$ cat config.mk
export PLATFORM = asap7
export DESIGN_NAME = rq_arbiter
export DESIGN_NICKNAME = d
export VERILOG_FILES = /design/src/rtl/nvme_pcie_pkg.sv /design/src/rtl/rq_arbiter_rr_pick.sv /design/src/rtl/rq_arbiter.sv
export SDC_FILE = /design/constraint.sdc
export NUM_CORES = 1
export LEC_CHECK = 0
export ABC_AREA = 0
export BUFFER_PORTS_ARGS = -buffer_cell BUFx2_ASAP7_75t_R
export CORE_AREA = 1 1 34.1 34.3
export CORNER = TC
export CTS_BUF_LIST = BUFx4_ASAP7_75t_R BUFx8_ASAP7_75t_R
export DETAILED_ROUTE_END_ITERATION = 6
export DIE_AREA = 0 0 35.1 35.3
export PLACE_DENSITY = 0.36
export SYNTH_ARGS = -nofsm -noshare
export SYNTH_HDL_FRONTEND = slang
export SYNTH_SLANG_ARGS = --single-unit
$ cat constraint.sdc
# times in ps, capacitances in fF
create_clock -name user_clk -period 410 [get_ports user_clk]
set_clock_uncertainty 15 [all_clocks]
set_input_delay 82 -clock user_clk [delete_from_list [all_inputs] [get_ports user_clk]]
set_output_delay 82 -clock user_clk [all_outputs]
set_load 5 [all_outputs]
$ cat src/rtl/nvme_pcie_pkg.sv
// Shared NVMe/PCIe definitions: arbiter state encoding and RQ width defaults.
package nvme_pcie_pkg;

    typedef enum logic {
        ARB_IDLE = 1'b0,
        ARB_BUSY = 1'b1
    } arb_state_t;

    localparam int RQ_DATA_WIDTH  = 128;
    localparam int RQ_TUSER_WIDTH = 62;

endpackage

$ cat src/rtl/rq_arbiter_rr_pick.sv
// Combinational round-robin priority encoder: first request at or after ptr.
module rr_pick #(
    parameter int NUM_SRC = 4,
    parameter int PW      = (NUM_SRC > 1) ? $clog2(NUM_SRC) : 1
) (
    input  logic [NUM_SRC-1:0] req,
    input  logic [PW-1:0]      ptr,
    output logic [NUM_SRC-1:0] gnt,
    output logic [PW-1:0]      index,
    output logic               any
);

    logic [PW-1:0] j;

    // Walk offsets from far to near so the closest request wins last.
    always_comb begin
        gnt   = '0;
        index = '0;
        j     = '0;
        for (int k = NUM_SRC - 1; k >= 0; k--) begin
            j = PW'((int'(ptr) + k) % NUM_SRC);
            if (req[j]) begin
                gnt    = '0;
                gnt[j] = 1'b1;
                index  = j;
            end
        end
    end

    assign any = |req;

endmodule

$ cat src/rtl/rq_arbiter.sv
// Packet-level round-robin arbiter sharing the PCIe RQ AXI4-Stream port.
module rq_arbiter
    import nvme_pcie_pkg::*;
#(
    parameter int NUM_SRC             = 4,
    parameter int C_DATA_WIDTH        = RQ_DATA_WIDTH,
    parameter int KEEP_WIDTH          = C_DATA_WIDTH / 32,
    parameter int AXI4_RQ_TUSER_WIDTH = RQ_TUSER_WIDTH
) (
    input  logic                                   user_clk,
    input  logic                                   user_reset_n,
    input  logic                                   user_lnk_up,
    input  logic [NUM_SRC*C_DATA_WIDTH-1:0]        src_tdata,
    input  logic [NUM_SRC*AXI4_RQ_TUSER_WIDTH-1:0] src_tuser,
    input  logic [NUM_SRC*KEEP_WIDTH-1:0]          src_tkeep,
    input  logic [NUM_SRC-1:0]                     src_tlast,
    input  logic [NUM_SRC-1:0]                     src_tvalid,
    output logic [NUM_SRC-1:0]                     src_tready,
    output logic [C_DATA_WIDTH-1:0]                s_axis_rq_tdata,
    output logic [AXI4_RQ_TUSER_WIDTH-1:0]         s_axis_rq_tuser,
    output logic [KEEP_WIDTH-1:0]                  s_axis_rq_tkeep,
    output logic                                   s_axis_rq_tlast,
    output logic                                   s_axis_rq_tvalid,
    input  logic [3:0]                             s_axis_rq_tready,
    output logic [NUM_SRC-1:0]                     arb_grant,
    output logic [15:0]                            arb_pkt_cnt,
    output logic                                   arb_drop
);

    localparam int PW = (NUM_SRC > 1) ? $clog2(NUM_SRC) : 1;

    arb_state_t         state;
    logic [NUM_SRC-1:0] grant;
    logic [PW-1:0]      g_idx;
    logic [PW-1:0]      rr_ptr;
    logic [PW-1:0]      nxt_ptr;
    logic [15:0]        pkt_cnt;
    logic               drop;

    logic               busy;
    logic               act;
    logic               rdy;
    logic               acc;
    logic [NUM_SRC-1:0] pick_gnt;
    logic [PW-1:0]      pick_idx;
    logic               pick_any;

    rr_pick #(
        .NUM_SRC (NUM_SRC),
        .PW      (PW)
    ) u_pick (
        .req   (src_tvalid),
        .ptr   (rr_ptr),
        .gnt   (pick_gnt),
        .index (pick_idx),
        .any   (pick_any)
    );

    assign busy = (state == ARB_BUSY);
    assign rdy  = |s_axis_rq_tready;
    // A down link blocks the handshake so no beat is lost mid-abort.
    assign act  = busy & user_lnk_up;
    assign acc  = s_axis_rq_tvalid & rdy;

    assign s_axis_rq_tvalid = act & src_tvalid[g_idx];
    assign src_tready       = (act & rdy) ? grant : '0;

    assign s_axis_rq_tdata = busy ?
        src_tdata[int'(g_idx)*C_DATA_WIDTH +: C_DATA_WIDTH] : '0;
    assign s_axis_rq_tuser = busy ?
        src_tuser[int'(g_idx)*AXI4_RQ_TUSER_WIDTH +: AXI4_RQ_TUSER_WIDTH] : '0;
    assign s_axis_rq_tkeep = busy ?
        src_tkeep[int'(g_idx)*KEEP_WIDTH +: KEEP_WIDTH] : '0;
    assign s_axis_rq_tlast = busy & src_tlast[g_idx];

    assign nxt_ptr = (g_idx == PW'(NUM_SRC - 1)) ? '0 : g_idx + PW'(1);

    always_ff @(posedge user_clk or negedge user_reset_n) begin
        if (!user_reset_n) begin
            state   <= ARB_IDLE;
            grant   <= '0;
            g_idx   <= '0;
            rr_ptr  <= '0;
            pkt_cnt <= '0;
            drop    <= 1'b0;
        end else begin
            drop <= 1'b0;
            unique case (state)
                ARB_IDLE: begin
                    if (user_lnk_up && pick_any) begin
                        grant <= pick_gnt;
                        g_idx <= pick_idx;
                        state <= ARB_BUSY;
                    end
                end
                ARB_BUSY: begin
                    if (!user_lnk_up) begin
                        rr_ptr <= nxt_ptr;
                        grant  <= '0;
                        drop   <= 1'b1;
                        state  <= ARB_IDLE;
                    end else if (acc && s_axis_rq_tlast) begin
                        rr_ptr  <= nxt_ptr;
                        pkt_cnt <= pkt_cnt + 16'd1;
                        grant   <= '0;
                        state   <= ARB_IDLE;
                    end
                end
            endcase
        end
    end

    assign arb_grant   = grant;
    assign arb_pkt_cnt = pkt_cnt;
    assign arb_drop    = drop;

endmodule

; After elaboration in Yosys (flattened, before gate mapping)
; Cells that the tools add are included.
; Widths: inputs -> output; s select.
[word_totals]
wordCells = 91
in_bits = 791
reg_bits = 26
output_inout_bits = 221
[op_classes]
n_lt_le_gt_ge = 9
shifts = 3
n_addsub = 5
n_mux = 45
reduce_logical = 12
eq_ne = 4
bitwise_logic = 6
mul = 1
[ops]
columns = op, count
row1 = $shiftx 512x10->128, 1
row2 = $shiftx 248x9->62, 1
row3 = $mux 128, 1
row4 = $mux 62, 1
row5 = $mux 4, 9
row6 = $add 16x1->16 const B, 1
row7 = $shiftx 16x5->4, 1
row8 = $lt 2x3->1 const B, 5
row9 = $mux 1, 15
row10 = $mux 2, 7
row11 = $bmux 1 s2, 6
row12 = $demux 1 s2, 4
row13 = $ge 2x1->1 const B, 4
row14 = $pmux 4 s2, 1
row15 = $reduce_or 4->1, 2
row16 = $mul 2x5->7 const B, 1
row17 = $logic_and 1x1->1, 6
row18 = $reduce_and 2->1, 3
row19 = $and 1x1->1, 5
row20 = $add 2x1->2 const B, 2
row21 = $add 2x2->2 const B, 2
row22 = $ne 3x2->1 const B, 1
row23 = $reduce_and 3->1, 1
row24 = $eq 2x2->1 const B, 1
row25 = 4 further kinds, 4

; Logic depth before layout (Yosys ltp)
; Gate-level depths: netlist of run 1.
[depth]
word_depth = 11
mapped_depth = 8
mapped_depth_nobuf = 5

; By module
; From an unflattened synthesis of run 1, not the netlist that was laid out.
[unflattened]
hier_cells = 1683
area_unflattened_um2 = 148.468
[modules_own_cells]
columns = module, cells_each, seq_area_each_um2, area_each_um2, instances
row1 = rq_arbiter, 1650, 9.856, 144.881, 1
row2 = rr_pick, 33, 0.000, 3.587, 1

; Least setup slack after synthesis of run 1
; Ideal clock, no wire load.
[synth_path]
path_kind = register to output
startpoint = reg g_idx[0]
endpoint = out s_axis_rq_tkeep[0]
n_path_buf = 5
t_required_ps = 313.0
arrival_time_ps = 269.2
path_slack_ps = 43.8
stages_incl_launch_ff = 9
path_cell_list = DFFASRHQNx1 BUFx3 INVx1 BUFx3 BUFx3 BUFx3 BUFx2 AO21x1 OA211x2
[synth_via]
elab_chain_cells = 2
[synth_rtl]
columns = element, line_no
row1 = from (decl), rq_arbiter.sv:34  ; logic [PW-1:0] g_idx;
row2 = from (signal assigned), rq_arbiter.sv:92  ; g_idx <= pick_idx;
row3 = $shiftx 16x5->4, rq_arbiter.sv:73  ; src_tkeep[int'(g_idx)*KEEP_WIDTH +: KEEP_WIDTH] : '0;
row4 = $mux 4, rq_arbiter.sv:72  ; assign s_axis_rq_tkeep = busy ?
row5 = to (decl), rq_arbiter.sv:21  ; output logic [KEEP_WIDTH-1:0] s_axis_rq_tkeep,
; No other way between the ends.

; Worst setup path after layout of run 1
[layout_path]
startpoint = reg g_idx[0]
endpoint = out s_axis_rq_tdata[122]
[layout_via]
elab_chain_cells = 2
[layout_rtl]
columns = element, line_no
row1 = $shiftx 512x10->128, rq_arbiter.sv:69  ; src_tdata[int'(g_idx)*C_DATA_WIDTH +: C_DATA_WIDTH] : '0;
row2 = $mux 128, rq_arbiter.sv:68  ; assign s_axis_rq_tdata = busy ?
row3 = to (decl), rq_arbiter.sv:19  ; output logic [C_DATA_WIDTH-1:0] s_axis_rq_tdata,
; No other way between the ends.

==> results of run 1 <==
==> worst max path at each step <==
stage,from,endpoint,cells after the start
floorplan,g_idx[0],s_axis_rq_tkeep[0],8
global placement,g_idx[0],s_axis_rq_tuser[15],7
detailed placement,g_idx[0],s_axis_rq_tuser[15],7
CTS,g_idx[0],s_axis_rq_tdata[92],9
global route,g_idx[0],s_axis_rq_tdata[126],10
finish,g_idx[0],s_axis_rq_tdata[122],10
==> cell families after synthesis <==
logic type | after synthesis | share of synthesized area [%]
AO/OA/AOI/OAI | 619 | 42.64
other | 1 | 0.03073
buffers and inverters | 192 | 9.280
flip-flops | 26 | 6.924
XOR/XNOR | 15 | 1.731
AND/OR/NAND/NOR | 636 | 39.39
==> stage by stage <==
step	setup TNS (ps)	utilization, %	cell area, um2	hold WS, ps
2_1_floorplan	0	-	143.4	45.65
3_3_place_gp	0	20.27	222.4	52.51
3_5_place_dp	0	20.27	222.4	53.67
4_1_cts	-3862	21.55	236.5	40.63
5_1_grt	-6361	22.91	251.4	40.06
6_report	-3756	22.91	251.4	37.42
==> layout make-up <==
type / instances / area [um2]
multi-input cells: 1270 / 122.1
repair buffers: 1147 / 107.0
well taps: 308 / 8.981
flip-flops and latches: 26 / 9.856
tie cells: 26 / 1.137
inverters: 33 / 1.691
fillers: 5425 / 846.1
clock buffers: 4 / 0.6998
==> critical path: stages, from the launching register on <==
cell and delay, ps:
DFFASRHQNx1 61, BUFx6f 28, BUFx6f 21, BUFx12f 19, BUFx12f 18, BUFx4f 18
AND2x2 19, AO21x1 23, OR2x2 23, OA211x2 39, BUFx6f 21
==> state kept, by name (all words and copies together) (netlist names) <==
register	count
arb_grant	4
arb_drop	1
g_idx	2
busy	1
arb_pkt_cnt	16
rr_ptr	2
==> routing by layer <==
layer	vias up	track usage (%)	part of all wire (%)
M1	7152	-	-
M2	9941	19.91	37
M3	1636	14.63	35
M4	685	5.713	13
M5	2	7.614	14
M6	2	0	0
M7	-	0	0.047
==> cells in the final DEF (no fill, tap or decap), types with 2 or more instances in the layout <==
master | netlist | final
OA21x2 | 4 | 4
BUFx24 | 0 | 2
AO21x1 | 401 | 398
NAND2x1 | 3 | 3
BUFx8 | 0 | 4
BUFx4 | 0 | 6
OR3x1 | 7 | 7
AND2x4 | 0 | 48
OR5x1 | 5 | 5
XNOR2x2 | 10 | 10
OR4x1 | 10 | 10
AOI22x1 | 3 | 3
BUFx3 | 7 | 54
BUFx12f | 0 | 51
OA211x2 | 201 | 201
AO21x2 | 0 | 3
BUFx4f | 0 | 17
BUFx16f | 0 | 2
BUFx2 | 151 | 867
AND2x2 | 394 | 346
AND3x1 | 2 | 2
DFFASRHQNx1 | 26 | 26
INVx1 | 33 | 30
OR2x2 | 202 | 202
TIEHIx1 | 1 | 26
XNOR2x1 | 4 | 4
OAI21x1 | 5 | 5
NOR2x1 | 11 | 11
BUFx6f | 1 | 148
==> where the power goes <==
part	internal [W]	leakage, nW	switching, W	total (W)
combinational	0.00191	256	0.00159	0.00351
sequential	0.0000757	4.11	0.0000173	0.0000930
clock	0.0000332	0.955	0.0000260	0.0000593
==> cells in the mapped netlist, types with 2 or more instances <==
cell | n | area [um2]
AND3x1 | 2 | 0.1750
XNOR2x2 | 10 | 1.604
AOI22x1 | 3 | 0.4374
DFFASRHQNx1 | 26 | 9.856
BUFx2 | 151 | 11.01
XNOR2x1 | 4 | 0.6998
NOR2x1 | 11 | 0.9623
INVx1 | 33 | 1.443
OR5x1 | 5 | 0.5832
OAI21x1 | 5 | 0.5832
BUFx3 | 7 | 0.6124
NAND2x1 | 3 | 0.2624
AO21x1 | 401 | 35.08
OR2x2 | 202 | 17.67
OA211x2 | 201 | 23.44
AND2x2 | 394 | 34.47
OR3x1 | 7 | 0.6124
OA21x2 | 4 | 0.4082
OR4x1 | 10 | 1.021
==> repair_timing <==
item	4_1_cts	5_1_grt
setup endpoints to repair	196	196
endpoints found under the hold margin	0	0
setup buffers	11	32
gates cloned	17	15
pin swaps	18	69
resized for setup	309	292
==> impl_results.md, run 1 <==
* Power Total at 0.003658 W
* Peak VDD IR at 4.152 mV
* Path depth of the worst reg2reg path at 9
* Unique masters post-synth at 29
* First-pass GRT wire length at 13.57 mm
* First-pass DRT Iterations at 3
* Sequential share of the synthesized area at 6.924%
* CTS hold repair buffers at 0
* YS warnings at 1
* # DRC at 0
* DRT Wirelength at 10.68 mm
* Die area at 1239 um2
* Core Region at 1098 um2
* Share of post-route cells with drive strength above 1 at 78.57%
* Chip height at 35.30 um
* Antenna fix cells at 0
* Worst min-delay path class: input port to async pin
* Placement Setup Slack at 7.545 ps
* Port bufs at 1011
* CTS Buffer Depth at 2
* Period utilisation layout at 107.4%
* Via density at 6.900
* Clock sink total at 26
* CP startpoint kind: flop
* Max capacitance violation total at 0
* GPL Wtd Cong at 0.6118
* Achievable Freq at 2.271 GHz
* # H-tree levels at 1
* Routed len/inst at 3.795 um
* Clock transition at path regs at 19 ps
* PwrDens at 14550 nW/um2
* RSZ-0062 raised after global routing: true
* Dominant register cell in the synthesized netlist: DFFASRHQNx1
* # IOs at 1012
* Synthesized instance count at 1489
* Remaining Overflow, GRT at 0
* FF-to-FF End: arb_pkt_cnt[3]
* CTS Root Cell: BUFx8
* Synth-to-layout area growth at 76.65%
* Vias in the first global route at 17790
* Number of DRC markers in iteration 0 at 303
* #FFs+latches synth at 26
* Setup ws final at -30.37 ps
* Largest net degree at the start of global routing at 102
* Worst-Margin Slew at 199.3 ps
* Worst EP arrival at 343 ps
* Slew Limit Fails at 0
* Failing checks: negative setup slack
* Final setup vio count at 196
* Crit Path Class: flop to primary output
* Clk Latency, worst-skew pair at 47 ps
* Fin cells at 2814
* Outcome: finished, violations left
* Final Critical Period at 440.4 ps
* Antenna viol nets, final at 0
* Final nets at 3298
* Placed Instances at 2737
* Num CTS Buffers at 3
* Mean Syn Cell Area at 0.09560 um2
* Pleak at 261.1 nW
* DR vias at 19420
* Wl on M2 at 3.993 mm
* M3 WL post-DR at 3.785 mm
* Worst rel slew slack at 37.72%
* Critical Path RT at 313 ps
* RR Startpoint: g_idx[0]
* Die Width at 35.10 um
* CTS tree: done
* Routed wl M4 at 1.384 mm
* R2r setup slk at 24 ps
* Critical path peak fanout at 7
* Num rows at 123
* GRT Overall Usage at 9.503%
* Synthesized area at 142.3 um2
* Crit end category: primary output
* Final Hold Viols at 0
* Ys async rst share at 100.0%
* Initial core utilization at 12.97%
* Detail Placement HPWL at 8.669 mm
Power figures use the tool's default switching activity.
==> run 2, diff against run 1 <==
BUFFER_PORTS_ARGS = default   (was -buffer_cell BUFx2_ASAP7_75t_R)
CTS_BUF_LIST = default   (was BUFx4_ASAP7_75t_R BUFx8_ASAP7_75t_R)
DONT_BUFFER_PORTS = 1   (was default)
PLACE_DENSITY = 0.3   (was 0.36)
==> run 2 against run 1 <==
The flow still finishes with violations (negative setup slack); first-iteration DRC count down 16%; critical path depth down 3; register-to-register slack better by 5 ps; worst hold slack worse by 2.9 ps; sequential cell count unchanged; die area unchanged; count of clock-buffer cells in the layout unchanged; final area down 36%; via count down 23%; non-clock buffer count down 1046; largest cell class unchanged.
==> impl_results.md, run 2 (same netlist as run 1, synthesis figures left out) <==
* CP top delay family: buffers and inverters
* Antenna viol nets, final at 0
* Critical Path RT at 313 ps
* CP cell instances: BUFx6f -> BUFx24 -> BUFx12f -> AND2x2 -> AO21x1 -> OR2x2 -> OA211x2
* Peak VDD IR at 3.982 mV
* Worst EP arrival at 335 ps
* Hold WS at 34.54 ps
* Failing checks: negative setup slack
* Pleak at 153.4 nW
* Final nets at 2252
* Setup ws final at -22.09 ps
* Chip height at 35.30 um
* Clock transition at path regs at 21 ps
* CTS tree: done
* Placement Setup Slack at 13.43 ps
* Crit end category: primary output
* Area after DPL at 147.8 um2
* Worst-Margin Slew at 199.2 ps
* Outcome: finished, violations left
* CTS Buffer Depth at 2
* Final Hold Viols at 0
* Remaining Overflow, GRT at 0
* Slowest stage cell, crit path: DFFASRHQNx1
* # IOs at 1012
* Final setup vio count at 193
* Number of DRC markers in iteration 0 at 254
* # DRC at 0
* Via density at 8.484
* PwrDens at 17640 nW/um2
* CTS Root Cell: BUFx8
* CP startpoint kind: flop
* Final Cell Area at 161.3 um2
* Clock sink total at 26
* Die area at 1239 um2
* Num CTS Buffers at 3
* Port bufs at 0
* Period utilisation layout at 105.4%
* Core Region at 1098 um2
* Initial core utilization at 12.97%
* Most common cell after layout, fill and taps aside: AO21x1
* Routed len/inst at 5.022 um
* Share of post-route cells with drive strength above 1 at 63.22%
* Die Width at 35.10 um
* DR vias at 15000
* Crit path buffers/inverters at 3
* Clk Latency, worst-skew pair at 48 ps
* Worst min-delay path class: input port to flop
* GRT Overall Usage at 7.822%
* Commonest cells after routing, fill and taps aside: 398 x AO21x1, 345 x AND2x2, 202 x OR2x2
* Critical path peak fanout at 16
* Crit Path Class: flop to primary output
* Vias in the first global route at 13740
* First-pass DRT Iterations at 4
* Register area at 9.856 um2
* Largest net degree at the start of global routing at 83
* Final Critical Period at 432.1 ps
* Worst rel slew slack at 37.74%
* First-pass GRT wire length at 11.08 mm
* # H-tree levels at 1
* Slew Limit Fails at 0
* Number of flip-flops in the largest register at 16
* Synth-to-layout area growth at 13.32%
* Worst path max stage delay at 70 ps
* Fillers at 4549
* Max capacitance violation total at 0
* Antenna fix cells at 0
* DRT Wirelength at 8.879 mm
* GPL Wtd Cong at 0.6642
* Num rows at 123
* Area occupied by multi-input gates at 122.1 um2
* RSZ-0062 raised after global routing: true
* Achievable Freq at 2.314 GHz
* Detail Placement HPWL at 7.424 mm
==> run 2: cell count changes in the layout (fill, tap and decap cells not counted), sizes merged <==
| cell | before | now |
|---|---|---|
| BUF | 1151 | 105 |
==> run 2: worst register-to-register path, delay by kind of cell, from the launching register on <==
family / cells / stage delay, ps
and+or+nand+nor: 3 / 107
buffers and inverters: 4 / 110
DFF: 1 / 68
xor gates and xnor gates: 1 / 30
AOI/OAI and AO/OA: 1 / 36
==> run 2: cell type report <==
type,instances,area share [%]
clock buffers,4,0.4339
inverters,33,1.021
multi-input cells,1270,75.72
flip-flops and latches,26,6.110
well taps,308,5.568
tie cells,26,0.7051
repair buffers,101,10.44
==> run 2: per-layer routing <==
layer	track usage (%)	routed length (um)	vias to the layer above	share of wire, %
M7	0	4	-	0.045
M6	0.8842	105	12	1.2
M5	6.128	1266	36	14
M4	7.612	1786	689	20
M3	11.76	3077	1781	35
M2	13.67	2638	7421	30
M1	-	-	5061	-
==> run 2: power by group <==
group / total (W) / switching [W] / internal (W)
Combinational: 0.00269 / 0.00139 / 0.00130
Clock: 0.0000595 / 0.0000262 / 0.0000333
Sequential: 0.0000942 / 0.0000185 / 0.0000757
Total: 0.00285 / 0.00144 / 0.00141
==> run 2: stage by stage <==
step	setup TNS (ps)	total power [W]	utilization (%)	cells
finish	-2245	0.002845	14.70	1768
global route	-4696	0.002948	14.70	1768
CTS	-1519	0.002737	14.24	1753
detailed placement	0	0.002471	13.46	1719
global placement	0	0.002469	13.46	1719
floorplan	0	0.002199	-	1514
==> run 2: what timing repair did <==
| item | in CTS | in global routing |
|---|---|---|
| endpoints found under the hold margin | 26 | 0 |
| gates cloned | 14 | 6 |
| endpoints found under the setup margin | 168 | 196 |
| hold buffers | 1 | 0 |
| pin swaps | 46 | 51 |
| setup buffers | 16 | 11 |
| resized for setup | 83 | 69 |
==> run 2: worst paths after layout <==
check | end | cells past startpoint | start | slack, ps
max reg2reg | arb_pkt_cnt[3] | 9 | g_idx[0] | 29
max in group asynchronous | arb_pkt_cnt[12] | 1 | user_reset_n | 315
min reg2reg | arb_pkt_cnt[14] | 1 | arb_pkt_cnt[14] | 50
min in group asynchronous | arb_grant[0] | 1 | user_reset_n | 35
min | arb_grant[2] | 2 | src_tvalid[2] | 35
max | s_axis_rq_tdata[85] | 7 | g_idx[0] | -22
==> run 3, diff against run 2 <==
CORE_AREA = 1 1 33.8 34   (was 1 1 34.1 34.3)
DIE_AREA = 0 0 34.8 35   (was 0 0 35.1 35.3)
SYNTH_HIERARCHICAL = 1   (was default)
SYNTH_MINIMUM_KEEP_SIZE = 0   (was default)
==> run 3 against run 2 <==
The flow still finishes with violations (negative setup slack); via count rose by 3.0%; combinational power rose by 3%; sequential power fell by 4.2%; worst hold slack got worse by 19 ps; total power rose by 2.9%; core utilization rose by 1.2 points; final area rose by 5.4%; register-to-register slack improved by 2 ps; critical path type unchanged; critical endpoint is now s_axis_rq_tdata[66]; largest cell class unchanged.
==> impl_results.md, run 3 <==
* Core Region at 1069 um2
* Register area at 9.856 um2
* Setup ws final at -4.991 ps
* # IOs at 1012
* Final Critical Period at 415.0 ps
* Failing checks: negative setup slack
* Part of the power in combinational logic at 95.1%
* Synth-to-layout area growth at 14.47%
* Die Width at 34.80 um
* Routed len/inst at 4.282 um
* YS warnings at 33
* Via density at 7.816
* Number of DRC markers in iteration 0 at 330
* # H-tree levels at 1
* Period utilisation layout at 101.2%
* Critical Path RT at 313 ps
* M4 Resource Use GR at 6.346%
* Worst EP arrival at 318 ps
* Max capacitance violation total at 0
* First-pass DRT Iterations at 4
* Num CTS Buffers at 3
* Vias in the first global route at 14310
* Worst-Margin Slew at 158.9 ps
* Clock sink total at 26
* Largest net degree at the start of global routing at 76
* RSZ-0062 raised after global routing: true
* Clock transition at path regs at 21 ps
* DRT Wirelength at 8.465 mm
* CTS tree: done
* Final Hold Viols at 0
* Clk Latency, worst-skew pair at 49 ps
* Crit end category: primary output
* Remaining Overflow, GRT at 0
* Unique masters post-synth at 35
* Share of post-route cells with drive strength above 1 at 47.55%
* Peak VDD IR at 4.155 mV
* Setup TNS at -81.76 ps
* PwrDens at 17230 nW/um2
* Routing usage on M2 at 13.48%
* Path depth of the worst reg2reg path at 9
* Commonest cells after routing, fill and taps aside: 398 x INVx1, 391 x OA211x2, 206 x AO21x1
* #FFs+latches synth at 26
* Achievable Freq at 2.410 GHz
* Initial core utilization at 13.89%
* Clock power frac at 1.9%
* Num rows at 121
* Synth cell count leaders: 415 x INVx1, 391 x OA211x2, 214 x AO21x1
* Placed Instances at 1913
* CTS Root Cell: BUFx8
* Synthesized area at 148.5 um2
* Switching pwr at 0.001541 W
* M3 GRT Util at 12.67%
* Synthesized instance count at 1683
* Detail Placement HPWL at 6.832 mm
* Area after DPL at 153.8 um2
* Final setup vio count at 42
* DR vias at 15450
* GPL Wtd Cong at 0.6239
* Chip height at 35 um
* Fin cells at 1977
* Antenna fix cells at 0
* Critical path peak fanout at 31
* GRT Overall Usage at 7.505%
* Most common cell in the netlist: INVx1
* Reg power frac at 3.1%
* Most Crowded Layer GR: M2
* Worst rel slew slack at 50.34%
* Largest cells by area after synthesis: OA211x2 31%, AO21x1 13%, INVx1 12%, AND2x2 12%, NAND2x1 12%
* Slew Limit Fails at 0
* Crit Path Class: flop to primary output
* # DRC at 0
* Port bufs at 0
* CTS Buffer Depth at 2
* Internal power at 0.001388 W
* Min-Delay Path Depth at 1
* Switching part of the total at 52.60%
* Sequential share of the synthesized area at 6.639%
* Outcome: finished, violations left
* Final Cell Area at 169.9 um2
* Ys async rst share at 100.0%
* Most common cell after layout, fill and taps aside: INVx1
* Antenna viol nets, final at 0
* Die area at 1218 um2
* Leading area contributor after synthesis: OA211x2
* Worst min-delay path class: input port to flop
* Pleak at 139.6 nW
* Dominant register cell in the synthesized netlist: DFFASRHQNx1
* Fillers at 4595
* Mean Syn Cell Area at 0.08822 um2
* Final nets at 2466
* Synth top area share at 30.72%
* Area occupied by multi-input gates at 110.7 um2
* First-pass GRT wire length at 10.78 mm
* Number of flip-flops in the largest register at 16
* CP startpoint kind: flop
* Hold WS at 15.68 ps
==> run 3: changes by cell type after synthesis, moves of 3 or more <==
cell and delta:
AND2x2 -191, OR2x2 -200, AND4x1 +3, NOR2x1 +6
AOI211x1 +3, BUFx3 -4, OA211x2 +190, AO21x1 -187
INVx1 +382, NAND2x1 +195
==> run 3: power by group through the flow <==
| stage | clock network [W] | registers (W) | logic, W |
|---|---|---|---|
| 6_report | 0.0000544 | 0.0000902 | 0.00278 |
| 2_1_floorplan | 0 | 0.0000872 | 0.00213 |
| 3_5_place_dp | 0 | 0.0000916 | 0.00241 |
| 3_3_place_gp | 0 | 0.0000913 | 0.00241 |
| 4_1_cts | 0.0000570 | 0.0000900 | 0.00262 |
| 5_1_grt | 0.0000596 | 0.0000915 | 0.00292 |
==> run 3: logic make-up after synthesis <==
kind of cell / after synthesis / share of synthesized area (%)
compound gates: 620 / 44.69
buf+inv: 576 / 20.48
simple gates: 446 / 26.61
flops: 26 / 6.639
xor+xnor: 14 / 1.552
other cells: 1 / 0.02946
==> run 3: worst paths after layout <==
kind | startpoint | endpoint | slack [ps]
max | g_idx[0] | s_axis_rq_tdata[66] | -5
min | user_lnk_up | arb_drop | 16
max reg2reg | g_idx[0] | arb_pkt_cnt[4] | 31
min reg2reg | arb_pkt_cnt[9] | arb_pkt_cnt[9] | 62
max in group asynchronous | user_reset_n | g_idx[0] | 311
min in group asynchronous | user_reset_n | arb_pkt_cnt[15] | 31
==> run 3: metrics by stage <==
| stage | setup slack (ps) | util [%] | power [W] |
|---|---|---|---|
| final | -4.991 | 15.90 | 0.002929 |
| after global routing | -19.48 | 15.90 | 0.003067 |
| after CTS | -12.42 | 15.15 | 0.002762 |
| after detailed placement | 30.97 | 14.39 | 0.002501 |
| after global placement | 33.45 | 14.39 | 0.002499 |
| after floorplan | 53.82 | - | 0.002219 |
==> run 3: metal layers <==
layer / vias up / wire length (um) / share of wire, %
M7: - / 0 / 0
M6: 8 / 54 / 0.64
M5: 16 / 926 / 11
M4: 541 / 1491 / 18
M3: 1581 / 3322 / 39
M2: 7821 / 2671 / 32
M1: 5485 / - / -
==> run 3: cell type report <==
type	instances	area share, %
multi-input cells	1080	65.13
clock buffers	3	0.3089
inverters	417	11.02
clock inverters	1	0.04290
flip-flops and latches	26	5.800
tie cells	26	0.6692
repair buffers	121	11.82
well taps	303	5.199
==> run 3: critical path: stages (launching register included) <==
cell and delay [ps]:
DFFASRHQNx1 75, BUFx6f 36, BUFx12f 26, BUFx12f 25
NAND2x1 17, OA211x2 29, INVx1 8, OA211x2 45
==> run 3: what timing repair did <==
item	in CTS	in global routing
pin swaps	39	33
gates resized for setup	119	87
setup buffers	4	17
cloned	18	21
setup endpoints to repair	186	196
hold buffers	1	0
endpoints found under the hold margin	26	0
